[config.mk]
export PLATFORM = asap7
export DESIGN_NAME = uart_tx_engine
export DESIGN_NICKNAME = d
export VERILOG_FILES = /design/src/rtl/uart_tx_engine.sv
export SDC_FILE = /design/constraint.sdc
export NUM_CORES = 1
export LEC_CHECK = 0
export ABC_CLOCK_PERIOD_IN_PS = 280
export BUFFER_PORTS_ARGS = -buffer_cell BUFx4_ASAP7_75t_R
export CAP_MARGIN = 15
export CORE_MARGIN = 2
export CORE_UTILIZATION = 55
export CORNER = BC
export DETAILED_ROUTE_END_ITERATION = 12
export HOLD_SLACK_MARGIN = 2.0
export PLACE_DENSITY = 0.74
export SLEW_MARGIN = 15
export SYNTH_ARGS = -nofsm -noshare
export SYNTH_HDL_FRONTEND = slang
export SYNTH_SLANG_ARGS = --single-unit
[constraint.sdc]
# times in ps, capacitances in fF
create_clock -name clk -period 280 [get_ports clk]
set_clock_uncertainty 10 [all_clocks]
set_input_delay 14 -clock clk [delete_from_list [all_inputs] [get_ports clk]]
set_output_delay 14 -clock clk [all_outputs]
set_load 2 [all_outputs]
[src/rtl/uart_tx_engine.sv]
// UART transmit engine: byte FIFO feeding an 8N1 serializer.
// Back-to-back frames chain straight from STOP into START with no idle gap.
module uart_tx_engine #(
  parameter int CLK_DIV    = 16,
  parameter int FIFO_DEPTH = 4
) (
  input  logic                                 clk,
  input  logic                                 rst,
  input  logic [7:0]                           wr_data,
  input  logic                                 wr_en,
  input  logic                                 clr_ovf,
  output logic                                 fifo_full,
  output logic                                 fifo_empty,
  output logic [$clog2(FIFO_DEPTH+1)-1:0]      fifo_count,
  output logic                                 overflow,
  output logic                                 busy,
  output logic                                 tx_done,
  output logic                                 tx
);

  localparam int CW = $clog2(FIFO_DEPTH + 1);
  localparam int PW = $clog2(FIFO_DEPTH);
  localparam int TW = $clog2(CLK_DIV);
  localparam logic [TW-1:0] TMAX  = TW'(CLK_DIV - 1);
  localparam logic [CW-1:0] CFULL = CW'(FIFO_DEPTH);

  typedef enum logic [1:0] {IDLE, START, DATA, STOP} state_e;

  state_e        state_q, state_d;
  logic [TW-1:0] timer_q, timer_d;
  logic [2:0]    bit_q, bit_d;
  logic [7:0]    shift_q, shift_d;
  logic [PW-1:0] wptr_q, wptr_d, rptr_q, rptr_d;
  logic [CW-1:0] count_q, count_d;
  logic          full_q, full_d, empty_q, empty_d;
  logic          ovf_q, ovf_d, busy_q, busy_d, done_q, done_d, tx_q, tx_d;
  logic          push, pop, bit_end;
  logic [7:0]    mem [FIFO_DEPTH];

  always_comb begin
    state_d = state_q;
    timer_d = timer_q;
    bit_d   = bit_q;
    shift_d = shift_q;
    pop     = 1'b0;
    push    = wr_en & ~full_q;
    bit_end = (timer_q == TMAX);

    timer_d = bit_end ? '0 : timer_q + TW'(1);

    case (state_q)
      IDLE: begin
        timer_d = '0;
        if (!empty_q) begin
          pop     = 1'b1;
          shift_d = mem[rptr_q];
          state_d = START;
        end
      end
      START: begin
        if (bit_end) begin
          state_d = DATA;
          bit_d   = 3'd0;
        end
      end
      DATA: begin
        if (bit_end) begin
          shift_d = {1'b0, shift_q[7:1]};
          bit_d   = bit_q + 3'd1;
          if (bit_q == 3'd7) state_d = STOP;
        end
      end
      STOP: begin
        // Chain directly into the next frame when more data is waiting.
        if (bit_end) begin
          if (!empty_q) begin
            pop     = 1'b1;
            shift_d = mem[rptr_q];
            state_d = START;
          end else begin
            state_d = IDLE;
          end
        end
      end
      default: state_d = IDLE;
    endcase

    wptr_d  = push ? wptr_q + PW'(1) : wptr_q;
    rptr_d  = pop  ? rptr_q + PW'(1) : rptr_q;
    count_d = count_q + CW'(push) - CW'(pop);
    full_d  = (count_d == CFULL);
    empty_d = (count_d == '0);

    ovf_d = ovf_q;
    if (clr_ovf) ovf_d = 1'b0;
    if (wr_en && full_q) ovf_d = 1'b1;

    busy_d = (state_d != IDLE);
    done_d = (state_d == STOP) && (timer_d == TMAX);
    case (state_d)
      START:   tx_d = 1'b0;
      DATA:    tx_d = shift_d[0];
      default: tx_d = 1'b1;
    endcase
  end

  always_ff @(posedge clk) begin
    if (rst) begin
      state_q <= IDLE;
      timer_q <= '0;
      bit_q   <= '0;
      shift_q <= '0;
      wptr_q  <= '0;
      rptr_q  <= '0;
      count_q <= '0;
      full_q  <= 1'b0;
      empty_q <= 1'b1;
      ovf_q   <= 1'b0;
      busy_q  <= 1'b0;
      done_q  <= 1'b0;
      tx_q    <= 1'b1;
    end else begin
      state_q <= state_d;
      timer_q <= timer_d;
      bit_q   <= bit_d;
      shift_q <= shift_d;
      wptr_q  <= wptr_d;
      rptr_q  <= rptr_d;
      count_q <= count_d;
      full_q  <= full_d;
      empty_q <= empty_d;
      ovf_q   <= ovf_d;
      busy_q  <= busy_d;
      done_q  <= done_d;
      tx_q    <= tx_d;
    end
  end

  // Storage needs no reset: the pointers and count define what is valid.
  always_ff @(posedge clk) begin
    if (push && !rst) mem[wptr_q] <= wr_data;
  end

  assign fifo_full  = full_q;
  assign fifo_empty = empty_q;
  assign fifo_count = count_q;
  assign overflow   = ovf_q;
  assign busy       = busy_q;
  assign tx_done    = done_q;
  assign tx         = tx_q;

endmodule

Word-level counts from Yosys, hierarchy flattened

Memories as Yosys holds them, arrays and structs flattened. A register that Yosys moved wholly into a read port is not among the register bits.
Index checks and enable logic that the tools add are counted.

$add $sub $neg: 6
Eq/ne operators: 13
Muxes and demuxes: 26
Bitwise gates (word level): 2
Reduce and logical (&&, ||, !) cells: 12

Operators by type and width:

| cell                                                             | number |
|---|---|
| 8-bit 2-to-1 mux                                                 | 3 |
| 8-bit case mux with 3 select lines                               | 1 |
| 2-bit 2-to-1 mux                                                 | 7 |
| 2-bit == test (second input constant)                            | 4 |
| 4-bit == test (second input constant)                            | 2 |
| 4-bit 2-to-1 mux                                                 | 2 |
| 2-bit case mux with 4 select lines                               | 1 |
| 1-bit 2-to-1 mux                                                 | 7 |
| 3-bit == test (second input constant)                            | 2 |
| 3-bit 2-to-1 mux                                                 | 2 |
| 2-bit inequality test (second input constant)                    | 3 |
| 3-bit case mux with 2 select lines                               | 1 |
| 3-bit AND reduction                                              | 2 |
| 2-bit nonzero test                                               | 3 |
| 2-bit by 1-bit adder with 2-bit output (second input constant)   | 2 |
| 4-bit by 1-bit adder with 4-bit output (second input constant)   | 1 |
| 2-bit by 1-bit == test with 1-bit output (second input constant) | 2 |
| 1-bit case mux with 2 select lines                               | 2 |
| 3-bit by 1-bit adder with 3-bit output                           | 1 |
| 3-bit by 1-bit adder with 3-bit output (second input constant)   | 1 |
| 1-bit logical AND                                                | 3 |
| 3-bit logical NOT                                                | 1 |
| 3-bit nonzero test                                               | 1 |
| 3-bit by 1-bit subtractor with 3-bit output                      | 1 |
| 4 further kinds                                                  | 4 |

Register bits after elaboration: 30
Memory bits (writable): 32
Bits of input ports: 12
Output and inout bits: 9
Word-level logic and storage cells: 74
Memories: 1

Memory list:

| name | words | bits a word | rd ports | clocked after Yosys merged registers in | write ports | RTL line | text |
|---|---|---|---|---|---|---|---|
| mem  | 4     | 8           | 1        | 1                                       | 1           | 38       | `logic [7:0] mem [FIFO_DEPTH];` |

Logic depth before layout (Yosys ltp)

Gate-level depths: netlist (run 1).

Depth in word-level cells: 6
Gate-level depth with buffers: 7
Gate-level depth less buffers: 5

Worst setup path after synthesis (run 1)

Ideal clock, no wire load.

Path kind: register to register
Start: register timer_q[0]
End: register count_q[1], in the netlist fifo_count[1]
Library setup time: 15.0 ps
Arrival: 197.9 ps
Required time: 255.0 ps
Slack: 57.1 ps
Stages on the path, launching flop included: 7
Buffers on the path: 1
Period minus slack after synthesis: 222.9 ps
Path through: DFFHQNx1 -> OR4x1 -> BUFx2 -> OR4x1 -> AO33x2 -> XNOR2x2 -> AND2x2

Longest elaborated chain between the ends: 4

Ends and longest elaborated chain:

| element                                     | RTL line | text |
|---|---|---|
| start: declaration                          | 30       | `logic [TW-1:0] timer_q, timer_d;` |
| start signal: assignment                    | 124      | `timer_q <= timer_d;` |
| 4-bit == test                               | 47       | `bit_end = (timer_q == TMAX);` |
| 1-bit 2-to-1 mux                            | 75       | `if (bit_end) begin` |
| 1-bit case mux with 2 select lines          | 51       | `case (state_q)` |
| 3-bit by 1-bit subtractor with 3-bit output | 90       | `count_d = count_q + CW'(push) - CW'(pop);` |
| end signal: assignment                      | 129      | `count_q <= count_d;` |
| end: declaration                            | 34       | `logic [CW-1:0] count_q, count_d;` |

Every way passes these cells.
A chain may end at the register's enable or synchronous reset.

Worst setup path in the final report (run 1)

Start: register timer_q[0]
End: register tx_q, in the netlist tx

Longest elaborated chain between the ends: 5
Elaborated cells on any way between the ends: 11
Those cells by class: eq/ne (3); mux (8)

Ends and longest elaborated chain:

| element                                                                          | RTL line   | text |
|---|---|---|
| 4-bit == test *                                                                  | 47         |  |
| 2-bit 2-to-1 mux (on tied branches)                                              | 75, 61, 67 |  |
| 2-bit case mux with 4 select lines                                               | 51         |  |
| 2-bit == test / 2-bit by 1-bit == test with 1-bit output (equally long branches) | 100        | `case (state_d)` |
| 1-bit case mux with 2 select lines *                                             | 100        |  |
| end signal: assignment                                                           | 135        | `tx_q <= tx_d;` |
| end: declaration                                                                 | 36         | `logic ovf_q, ovf_d, busy_q, busy_d, done_q, done_d, tx_q, tx_d;` |

Every way passes the cells marked *; elsewhere a longest branch is shown, timed or not. The select of a mux whose other input is x is not followed.

==> results of run 1 <==
[layout make-up]
class	count	area, um^2
Multi-Input combinational cell	234	23.40
Timing Repair Buffer	55	4.680
Fill cell	420	26.30
Clock inverter	1	0.07290
Clock buffer	15	1.545
Sequential cell	64	18.66
Tap cell	64	1.866
Inverter	21	0.9185
[cells in the final DEF, fill, tap and decap left out, drive strengths merged, types with 5 or more instances in the layout]
master / n
AND4: 5
NOR2: 10
OR4: 10
INV: 22
OAI21: 7
BUF: 70
OA211: 5
AND3: 17
AND2: 29
NAND2: 42
AO21: 24
OA21: 40
DFFHQN: 64
AO22: 8
OA33: 5
AOI21: 10
OR3: 8
[layer usage]
metal	routed length, um	track usage [%]	vias to the layer above
M1	-	-	1269
M2	334	13.27	1643
M3	378	11.37	120
M4	56	1.681	23
M5	18	2.062	0
M6	0	0	0
M7	0	0	-
[worst paths after layout]
kind,endpoint,slack (ps),depth (start not counted)
hold / removal,mem[2][2],5,4
hold reg to reg,mem[3][5],35,2
setup / recovery,tx,56,6
setup reg to reg,tx,56,6
[power by group through the flow]
stage	sequential (mW)	clock, mW	combinational [mW]
final	0.564	0.244	0.424
after global routing	0.570	0.257	0.443
after floorplan	0.563	0	0.382
after detailed placement	0.578	0	0.414
after CTS	0.564	0.246	0.423
after global placement	0.578	0	0.411
[cells by family after synthesis]
family                 synth area share (%)
AO/OA/AOI/OAI                         24.84
XOR/XNOR                              1.783
buffers and inverters                 6.453
flip-flops                            41.50
AND/OR/NAND/NOR                       25.42
[state kept, by name (all words and copies together) (netlist names), 2 cells and up, named ones only]
name and count:
rptr_q 2, fifo_count 3, bit_q 3, shift_q 8, state_q 2, mem 32
timer_q 4, wptr_q 2
[critical path: stages (launching register included)]
cell,delay [ps]
DFFHQNx1_ASAP7_75t_R,54
OR5x1_ASAP7_75t_R,42
BUFx3_ASAP7_75t_R,24
NAND2x1_ASAP7_75t_R,32
AO21x1_ASAP7_75t_R,23
AND2x2_ASAP7_75t_R,16
AO21x1_ASAP7_75t_R,13
[what timing repair did]
action,in CTS,in global routing
hold buffers,23,6
gates resized for setup,0,0
hold endpoints to repair,45,15
setup buffers,0,0
[metrics by stage]
stage | worst slack [ps] | hold WS, ps
final | 56.49 | 4.540
after global routing | 53.89 | 2.205
after CTS | 59.63 | 2.261
after detailed placement | 59.03 | 28.62
after global placement | 60.97 | 28.57
after floorplan | 57.06 | 9.573
==> out/metrics.json, run 1 <==
{
  "run_status": "finished clean",
  "count_of_input_and_output_buffers": 20,
  "reg2reg_from": "timer_q[0]",
  "syn_nets": 356,
  "cell_internal_pwr_uw": 865.4,
  "p_sw_uw": 366.5,
  "insertedDiodeCount": 0,
  "detailedPlacementHpwl_um": 544.3,
  "p_leak_nw": 31.41,
  "layout_min_cycle_time_ps": 223.5,
  "die_y_um": 13.04,
  "hold_path.class": "input port to flip-flop",
  "globalRouteOverflowTotal": 0,
  "post_synth_main_area_contributors": "DFFHQNx1_ASAP7_75t_R (42%), OA21x2_ASAP7_75t_R (9.1%), NAND2x1_ASAP7_75t_R (8.2%), AND2x2_ASAP7_75t_R (5.6%), AO21x1_ASAP7_75t_R (4.7%)",
  "pwr-share-seq_pct": 45.8,
  "synth_largest_type_area_fraction_pct": 41.50,
  "vdd_ir_drop_max_mv": 5.538,
  "rsz0062_at_grt": "no",
  "synthesis.instances": 344,
  "relSlewSlack_pct": 64.32,
  "setup_viol": 0,
  "synth_most_common_cell": "DFFHQNx1_ASAP7_75t_R",
  "htree_levels": 3,
  "syn_to_final_growth_pct": 13.75,
  "finalCritPeriodShare_pct": 79.82,
  "worst_hold_startpoint": "wr_data[2]",
  "crit_path_start_kind": "flip-flop",
  "vias_per_cell": 6.729,
  "start_util_pct": 58.06,
  "asyncSetResetFlopFracSynth_pct": 0,
  "detail_route.drc_violations": 0,
  "top_level_ports": 21,
  "share_comb_of_total_power_pct": 34.4,
  "ys_types": 28,
  "maxClockFrequency_mhz": 4474,
  "worstSetupEndpointType": "flip-flop",
  "dr_total_vias": 3055,
  "finish.utilization_pct": 66.04,
  "p_per_area_nw_per_um2": 24090,
  "max_cap_viol_count": 0,
  "placed_area_um2": 47.41,
  "yosys.area.top_type": "DFFHQNx1_ASAP7_75t_R",
  "total_routing_resource_utilization_after_global_routing_pct": 5.836,
  "routed_wirelength_um": 787,
  "worst_path_fanout_max": 9,
  "synth.avg_cell_area_um2": 0.1307,
  "cts.clk_slew.worst_paths_ps": 23,
  "detail_route.iter0.violations": 75,
  "final_antenna_net_count": 0,
  "critical_path.startpoint": "timer_q[0]",
  "coreArea_um2": 77.45,
  "cts_made_buffers": 9,
  "std_cell_rows": 32,
  "setup-tns-final_ps": 0,
  "num_clock_sinks": 64,
  "ctsLongestPathBuffers": 2,
  "clkPwrFrac_pct": 19.8,
  "floorplan.die_area_um2": 170.1,
  "total_power_mw": 1.232,
  "cts_tree": "done",
  "first_global_vias": 2768,
  "maximum_number_of_pins_on_one_net_before_global_route_repair": 17,
  "hold_viol_final": 0,
  "synth_seq_area_share_pct": 41.50,
  "mappedNetlistArea_um2": 44.97,
  "fin_area_um2": 51.15,
  "yosysWarnings": 1,
  "grt_first_pass_wirelength_um": 1289,
  "synth_common_cells": "DFFHQNx1_ASAP7_75t_R (64), NAND2x1_ASAP7_75t_R (42), OA21x2_ASAP7_75t_R (40)",
  "postSynthRegisterBits": 64,
  "dr_wl_cell_um": 1.733,
  "worst-slew-pin-transition_ps": 114.2,
  "switching_share_pct": 29.75,
  "numPlacedInstances": 409,
  "synth_flop_cell": "DFFHQNx1_ASAP7_75t_R",
  "instances_no_fill": 454,
  "firstDrtPassIters": 4,
  "count_of_final_max_slew_check_failures": 0,
  "floorplan.die.width_um": 13.04,
  "worstPathRequired_ps": 307,
  "path_class": "flip-flop to flip-flop",
  "insertion_delay_ps": 45,
  "finish.net_count": 397,
  "drive_gt1_share_pct": 40.77,
  "critical_path_arrival_ps": 250,
  "clockRootBuffer": "BUFx2_ASAP7_75t_R",
  "gp_congestion": 0.5535
}
Power figures use the tool's default switching activity.
==> run 2: changes to the inputs <==
--- a/config.mk
+++ b/config.mk
@@ -5,15 +5,16 @@
 export SDC_FILE = /design/constraint.sdc
 export NUM_CORES = 1
 export LEC_CHECK = 0
-export ABC_CLOCK_PERIOD_IN_PS = 280
+export ABC_AREA = 1
+export ABC_CLOCK_PERIOD_IN_PS = 190
 export BUFFER_PORTS_ARGS = -buffer_cell BUFx4_ASAP7_75t_R
 export CAP_MARGIN = 15
 export CORE_MARGIN = 2
-export CORE_UTILIZATION = 55
+export CORE_UTILIZATION = 54
 export CORNER = BC
 export DETAILED_ROUTE_END_ITERATION = 12
 export HOLD_SLACK_MARGIN = 2.0
-export PLACE_DENSITY = 0.74
+export PLACE_DENSITY = 0.76
 export SLEW_MARGIN = 15
 export SYNTH_ARGS = -nofsm -noshare
 export SYNTH_HDL_FRONTEND = slang
==> constraint.sdc (replaced) <==
# times in ps, capacitances in fF
create_clock -name clk -period 190 [get_ports clk]
set_clock_uncertainty 10 [all_clocks]
set_input_delay 9.5 -clock clk [delete_from_list [all_inputs] [get_ports clk]]
set_output_delay 9.5 -clock clk [all_outputs]
set_load 2 [all_outputs]
==> run 2 against run 1 <==
  * Clock-buffer cell count shrank 2
  * Sequential cell count is the same
  * Total power grew 120%
  * The run now ends with negative setup slack unresolved
  * Highest routed layer unchanged
  * Hold slack lost 0.21 ps
  * Critical path depth grew 3
  * Utilization grew 6.6 points
  * Sequential share of layout area shrank 3.3 points
==> out/metrics.json, run 2 <==
{
  "detail_route.drc_violations": 0,
  "finish.net_count": 458,
  "dr_total_vias": 3197,
  "count_of_input_and_output_buffers": 20,
  "placed_area_um2": 50.17,
  "mappedNetlistArea_um2": 44.41,
  "layout.cells.most_common": "AO21x1_ASAP7_75t_R",
  "reg2reg_from": "state_q[1]",
  "finish.utilization_pct": 72.67,
  "hold_path.class": "input port to flip-flop",
  "worst_hold_slack_ps": 4.334,
  "crit_path_start_kind": "flip-flop",
  "grtUsagem3_pct": 11.51,
  "path_class": "flip-flop to flip-flop",
  "synth.avg_cell_area_um2": 0.1265,
  "fin_area_um2": 56.28,
  "switching_share_pct": 33.90,
  "cts.clk_slew.worst_paths_ps": 28,
  "synth_largest_type_area_fraction_pct": 42.02,
  "dr_wl_cell_um": 1.530,
  "firstDrtPassIters": 4,
  "postSynthRegisterBits": 64,
  "maxClockFrequency_mhz": 5144,
  "grt_most_used_layer": "M2",
  "std_cell_rows": 32,
  "cts_tree": "done",
  "p_sw_uw": 906.5,
  "synth_most_common_cell": "AO21x1_ASAP7_75t_R",
  "worst_path_fanout_max": 4,
  "rsz0062_at_grt": "yes",
  "die_y_um": 13.07,
  "ys_types": 29,
  "detailedPlacementHpwl_um": 539.5,
  "hold_viol_final": 0,
  "start_util_pct": 57.34,
  "mostFrequentLayoutCells": "AO21x1_ASAP7_75t_R (75), DFFHQNx1_ASAP7_75t_R (64), NOR2x1_ASAP7_75t_R (49)",
  "yosys.area.top_type": "DFFHQNx1_ASAP7_75t_R",
  "num_clock_sinks": 64,
  "detail_route.iter0.violations": 46,
  "instances_no_fill": 515,
  "floorplan.die.width_um": 13.07,
  "htree_levels": 3,
  "failed_checks": "negative setup slack",
  "synth_common_cells": "AO21x1_ASAP7_75t_R (75), DFFHQNx1_ASAP7_75t_R (64), NOR2x1_ASAP7_75t_R (51)",
  "synth_seq_area_share_pct": 42.02,
  "groute.layer.m2.usage_pct": 13.84,
  "largest_reg_flops": 32,
  "vdd_ir_drop_max_mv": 12.01,
  "numPlacedInstances": 454,
  "synth_flop_cell": "DFFHQNx1_ASAP7_75t_R",
  "final_antenna_net_count": 0,
  "pwr-share-seq_pct": 38.0,
  "setup_viol": 4,
  "asyncSetResetFlopFracSynth_pct": 0,
  "max_cap_viol_count": 0,
  "grt_util_m4_pct": 2.060,
  "setup_slack_ps": -4.395,
  "clockRootBuffer": "BUFx2_ASAP7_75t_R",
  "gp_congestion": 0.5502,
  "worstPathRequired_ps": 218,
  "total_routing_resource_utilization_after_global_routing_pct": 6.019,
  "p_leak_nw": 35.67,
  "drive_gt1_share_pct": 35.03,
  "layout_min_cycle_time_ps": 194.4,
  "share_comb_of_total_power_pct": 43.6,
  "maximum_number_of_pins_on_one_net_before_global_route_repair": 18,
  "first_global_vias": 3065,
  "top_level_ports": 21,
  "yosysWarnings": 1,
  "count_of_final_max_slew_check_failures": 0,
  "globalRouteOverflowTotal": 0,
  "p_per_area_nw_per_um2": 47510,
  "synthesis.instances": 351,
  "top_regs": "mem: 32 flops, shift_q: 8 flops, timer_q: 4 flops",
  "grt_first_pass_wirelength_um": 1337,
  "post_synth_main_area_contributors": "DFFHQNx1_ASAP7_75t_R (42%), AO21x1_ASAP7_75t_R (15%), NOR2x1_ASAP7_75t_R (10%), AOI21x1_ASAP7_75t_R (5.0%), NAND2x1_ASAP7_75t_R (4.5%)",
  "floorplan.die_area_um2": 170.8,
  "routed_wirelength_um": 788,
  "syn_nets": 363,
  "finalCritPeriodShare_pct": 102.3,
  "relSlewSlack_pct": 77.90,
  "insertion_delay_ps": 46,
  "vias_per_cell": 6.208,
  "insertedDiodeCount": 0,
  "run_status": "finished, violations left",
  "cts_made_buffers": 9,
  "worst_hold_startpoint": "rst",
  "worst-slew-pin-transition_ps": 70.72,
  "ctsLongestPathBuffers": 2,
  "clkPwrFrac_pct": 18.5,
  "worstSetupEndpointType": "flip-flop",
  "coreArea_um2": 77.45,
  "critical_path_arrival_ps": 222,
  "critical_path.startpoint": "state_q[1]",
  "syn_to_final_growth_pct": 26.72,
  "regMostFlops": "mem",
  "cell_internal_pwr_mw": 1.767
}
run 2: cell types whose count changed after synthesis, moves of 10 or more:
| cell | change |
|---|---|
| BUFx2_ASAP7_75t_R | -11 |
| NAND2x1_ASAP7_75t_R | -19 |
| INVx1_ASAP7_75t_R | +13 |
| OR4x1_ASAP7_75t_R | -10 |
| NOR2x1_ASAP7_75t_R | +41 |
| OA21x2_ASAP7_75t_R | -27 |
| AO21x1_ASAP7_75t_R | +51 |
| AND2x2_ASAP7_75t_R | -18 |
run 2: cells by family (layout without fill, tap and decap cells):
family	Yosys count	count (layout)	share of synthesized area [%]
and+or+nand+nor	104	104	21.93
buffers and inverters	56	156	7.682
AOI/OAI and AO/OA	125	125	27.64
xor gates and xnor gates	2	2	0.7223
DFF	64	64	42.02
run 2: worst paths after layout:
check                     to  slack, ps  depth (start not counted)
hold reg to reg           tx         37                          3
setup reg to reg   fifo_full         -4                          9
setup / recovery   fifo_full         -4                          9
hold / removal    fifo_empty          4                          5
run 2: area by class of cell:
class	count	area, um^2
clock inverters	3	0.2770
clock buffers	13	1.997
repair buffers	102	9.054
flip-flops and latches	64	18.66
fillers	380	21.17
inverters	38	1.793
multi-input cells	231	22.63
well taps	64	1.866
run 2: power groups by stage:
stage | sequential [mW] | clock (mW) | combinational [mW]
global placement | 1.03 | 0 | 1.06
floorplan | 1.02 | 0 | 0.882
finish | 1.02 | 0.494 | 1.16
CTS | 1.02 | 0.496 | 1.14
detailed placement | 1.04 | 0 | 1.07
global route | 1.03 | 0.513 | 1.22
run 2: layer usage:
| layer | share of wire [%] | routed length [um] |
|---|---|---|
| M5 | 2.8 | 22 |
| M3 | 48 | 376 |
| M2 | 40 | 318 |
| M6 | 0 | 0 |
| M4 | 8.9 | 70 |
| M7 | 0 | 0 |
run 2: timing repair:
action | 4_1_cts | 5_1_grt
hold buffers | 39 | 0
setup buffers | 2 | 4
pin swaps | 7 | 18
gates resized for setup | 3 | 7
endpoints found under the setup margin | 9 | 16
endpoints found under the hold margin | 49 | 0
run 2: worst max-delay path, cell delays in order (launching register included):
cell,delay (ps)
DFFHQNx1_ASAP7_75t_R,51
NOR2x1_ASAP7_75t_R,13
NAND2x1_ASAP7_75t_R,9
OAI21x1_ASAP7_75t_R,19
OAI21x1_ASAP7_75t_R,16
BUFx6f_ASAP7_75t_R,18
BUFx6f_ASAP7_75t_R,12
NAND3x1_ASAP7_75t_R,13
NAND3x1_ASAP7_75t_R,11
NOR2x1_ASAP7_75t_R,9
run 2: through the flow:
step | setup WS, ps | power [mW] | setup TNS, ps
global route | -11.37 | 2.762 | -69.11
CTS | -1.655 | 2.651 | -3.899
finish | -4.395 | 2.674 | -12.16
floorplan | -6.565 | 1.900 | -12.04
global placement | -1.155 | 2.093 | -1.316
detailed placement | -2.253 | 2.108 | -11.05
==> run 3: changes to the inputs <==
--- a/config.mk
+++ b/config.mk
@@ -15,6 +15,8 @@
 export DETAILED_ROUTE_END_ITERATION = 12
 export HOLD_SLACK_MARGIN = 2.0
 export PLACE_DENSITY = 0.76
+export RECOVER_POWER = 50
+export SETUP_SLACK_MARGIN = 50.0
 export SLEW_MARGIN = 15
 export SYNTH_ARGS = -nofsm -noshare
 export SYNTH_HDL_FRONTEND = slang
==> run 3 against run 2 <==
  * The flow still finishes with violations (negative setup slack)
  * Critical path depth down 1
  * Cell count increased by 1.9%
  * Sequential cell count unchanged
  * Largest cell class unchanged
==> out/metrics.json, run 3 (synthesis gave the netlist of run 2 again) <==
{
  "run_status": "finished, violations left",
  "failed_checks": "negative setup slack",
  "total_routing_resource_utilization_after_global_routing_pct": 6.304,
  "dr_wl_cell_um": 1.808,
  "worst-slew-pin-transition_ps": 58.09,
  "drive_gt1_share_pct": 44.69,
  "relSlewSlack_pct": 81.85,
  "hold_viol_final": 0,
  "crit_path_frequent_cell": "OAI21x1_ASAP7_75t_R",
  "detailedPlacementHpwl_um": 534.2,
  "globalRouteOverflowTotal": 0,
  "pwr-share-seq_pct": 37.1,
  "floorplan.die_area_um2": 170.8,
  "layout_min_cycle_time_ps": 194.0,
  "cts.clk_slew.worst_paths_ps": 28,
  "maxClockFrequency_mhz": 5155,
  "detail_route.drc_violations": 0,
  "firstDrtPassIters": 3,
  "dr_total_vias": 3356,
  "syn_to_final_growth_pct": 36.05,
  "p_leak_nw": 40.94,
  "top_regs": "mem: 32 flops, shift_q: 8 flops, timer_q: 4 flops",
  "ctsLongestPathBuffers": 2,
  "vdd_ir_drop_max_mv": 12.51,
  "crit_path_start_kind": "flip-flop",
  "worstPathRequired_ps": 217,
  "clkPwrFrac_pct": 16.8,
  "worst_hold_slack_ps": 6.882,
  "final_antenna_net_count": 0,
  "routed_wirelength_um": 949,
  "fin_area_um2": 60.42,
  "num_clock_sinks": 64,
  "p_sw_uw": 997.8,
  "cts_tree": "done",
  "post-place-ws_ps": -4.662,
  "cts_made_buffers": 9,
  "switching_share_pct": 35.25,
  "p_per_area_nw_per_um2": 46850,
  "worst_path_fanout_max": 4,
  "top_level_ports": 21,
  "worst_path_max_delay_cell": "DFFHQNx2_ASAP7_75t_R",
  "setup_slack_ps": -3.998,
  "clockRootBuffer": "BUFx2_ASAP7_75t_R",
  "htree_levels": 3,
  "critical-path-max-stage-delay_ps": 54,
  "max_cap_viol_count": 0,
  "maximum_number_of_pins_on_one_net_before_global_route_repair": 17,
  "detail_route.iter0.violations": 46,
  "rsz0062_at_grt": "yes",
  "count_of_final_max_slew_check_failures": 0,
  "path_class": "flip-flop to flip-flop",
  "first_global_vias": 3063,
  "numPlacedInstances": 449,
  "std_cell_rows": 32,
  "gp_congestion": 0.5484,
  "setup_viol": 10,
  "total_power_mw": 2.830,
  "coreArea_um2": 77.45,
  "count_of_input_and_output_buffers": 20,
  "path_cells": "NAND3x1 > OAI21x1 > BUFx3 > AOI21x1 > INVx1 > AOI21x1 > OAI21x1 > OAI21x1",
  "insertion_delay_ps": 47,
  "vias_per_cell": 6.392,
  "start_util_pct": 57.34,
  "largest_reg_flops": 32,
  "grt_first_pass_wirelength_um": 1415,
  "floorplan.die.width_um": 13.07,
  "finalCritPeriodShare_pct": 102.1,
  "worstSetupEndpointType": "flip-flop",
  "finish.net_count": 468,
  "critical_path_arrival_ps": 221,
  "die_y_um": 13.07,
  "insertedDiodeCount": 0,
  "instances_no_fill": 525,
  "layout.cells.most_common": "AO21x1_ASAP7_75t_R",
  "regMostFlops": "mem",
  "mostFrequentLayoutCells": "AO21x1_ASAP7_75t_R (74), DFFHQNx1_ASAP7_75t_R (63), BUFx2_ASAP7_75t_R (44)",
  "hold_path.class": "input port to flip-flop",
  "cell_internal_pwr_mw": 1.833,
  "placed_area_um2": 50.23,
  "share_comb_of_total_power_pct": 46.1
}
run 3: timing repair:
action	CTS	global route
resized for setup	36	49
gates cloned	5	0
hold endpoints to repair	53	0
hold buffers	31	0
setup endpoints to repair	61	68
pin swaps	17	20
setup buffers	13	11
run 3: metrics by stage:
stage / util [%] / TNS (ps)
6_report: 78.01 / -12.99
5_1_grt: 78.01 / -84.09
4_1_cts: 74.15 / 0
3_5_place_dp: 64.85 / -26.15
3_3_place_gp: 64.85 / -6.065
2_1_floorplan: - / -11.67
run 3: power groups by stage:
stage	clock, mW	combinational [mW]	sequential, mW
2_1_floorplan	0	0.911	1.03
3_3_place_gp	0	1.06	1.05
3_5_place_dp	0	1.07	1.05
4_1_cts	0.476	1.18	1.02
5_1_grt	0.492	1.35	1.06
6_report	0.476	1.30	1.05
run 3: final timing paths:
path         depth (start not counted)       start          to  slack, ps
max                                  8  state_q[1]  fifo_empty         -4
min                                  5       wr_en   wptr_q[0]          7
max reg2reg                          8  state_q[1]  fifo_empty         -4
min reg2reg                          1   rptr_q[1]   flip-flop         35
run 3: critical path, delay by kind of cell (launching register included):
kind            cells  cell delay (ps)
buf+inv             2               30
simple gates        1               21
compound gates      5               69
flops               1               54
run 3: final cells by class:
type / count / area (um^2)
Sequential cell: 64 / 18.68
Clock inverter: 3 / 0.2916
Multi-Input combinational cell: 231 / 24.71
Inverter: 38 / 1.823
Clock buffer: 13 / 1.881
Timing Repair Buffer: 112 / 11.17
Tap cell: 64 / 1.866
Fill cell: 324 / 17.03
run 3: layer usage:
layer  global-route usage, %  vias to the layer above  wire length (um)
M5                    0.8732                        0                17
M4                     2.250                       22                70
M2                     14.06                     1823               348
M7                         0                        -                 0
M1                         -                     1360                 -
M6                         0                        0                 0
M3                     13.19                      151               512
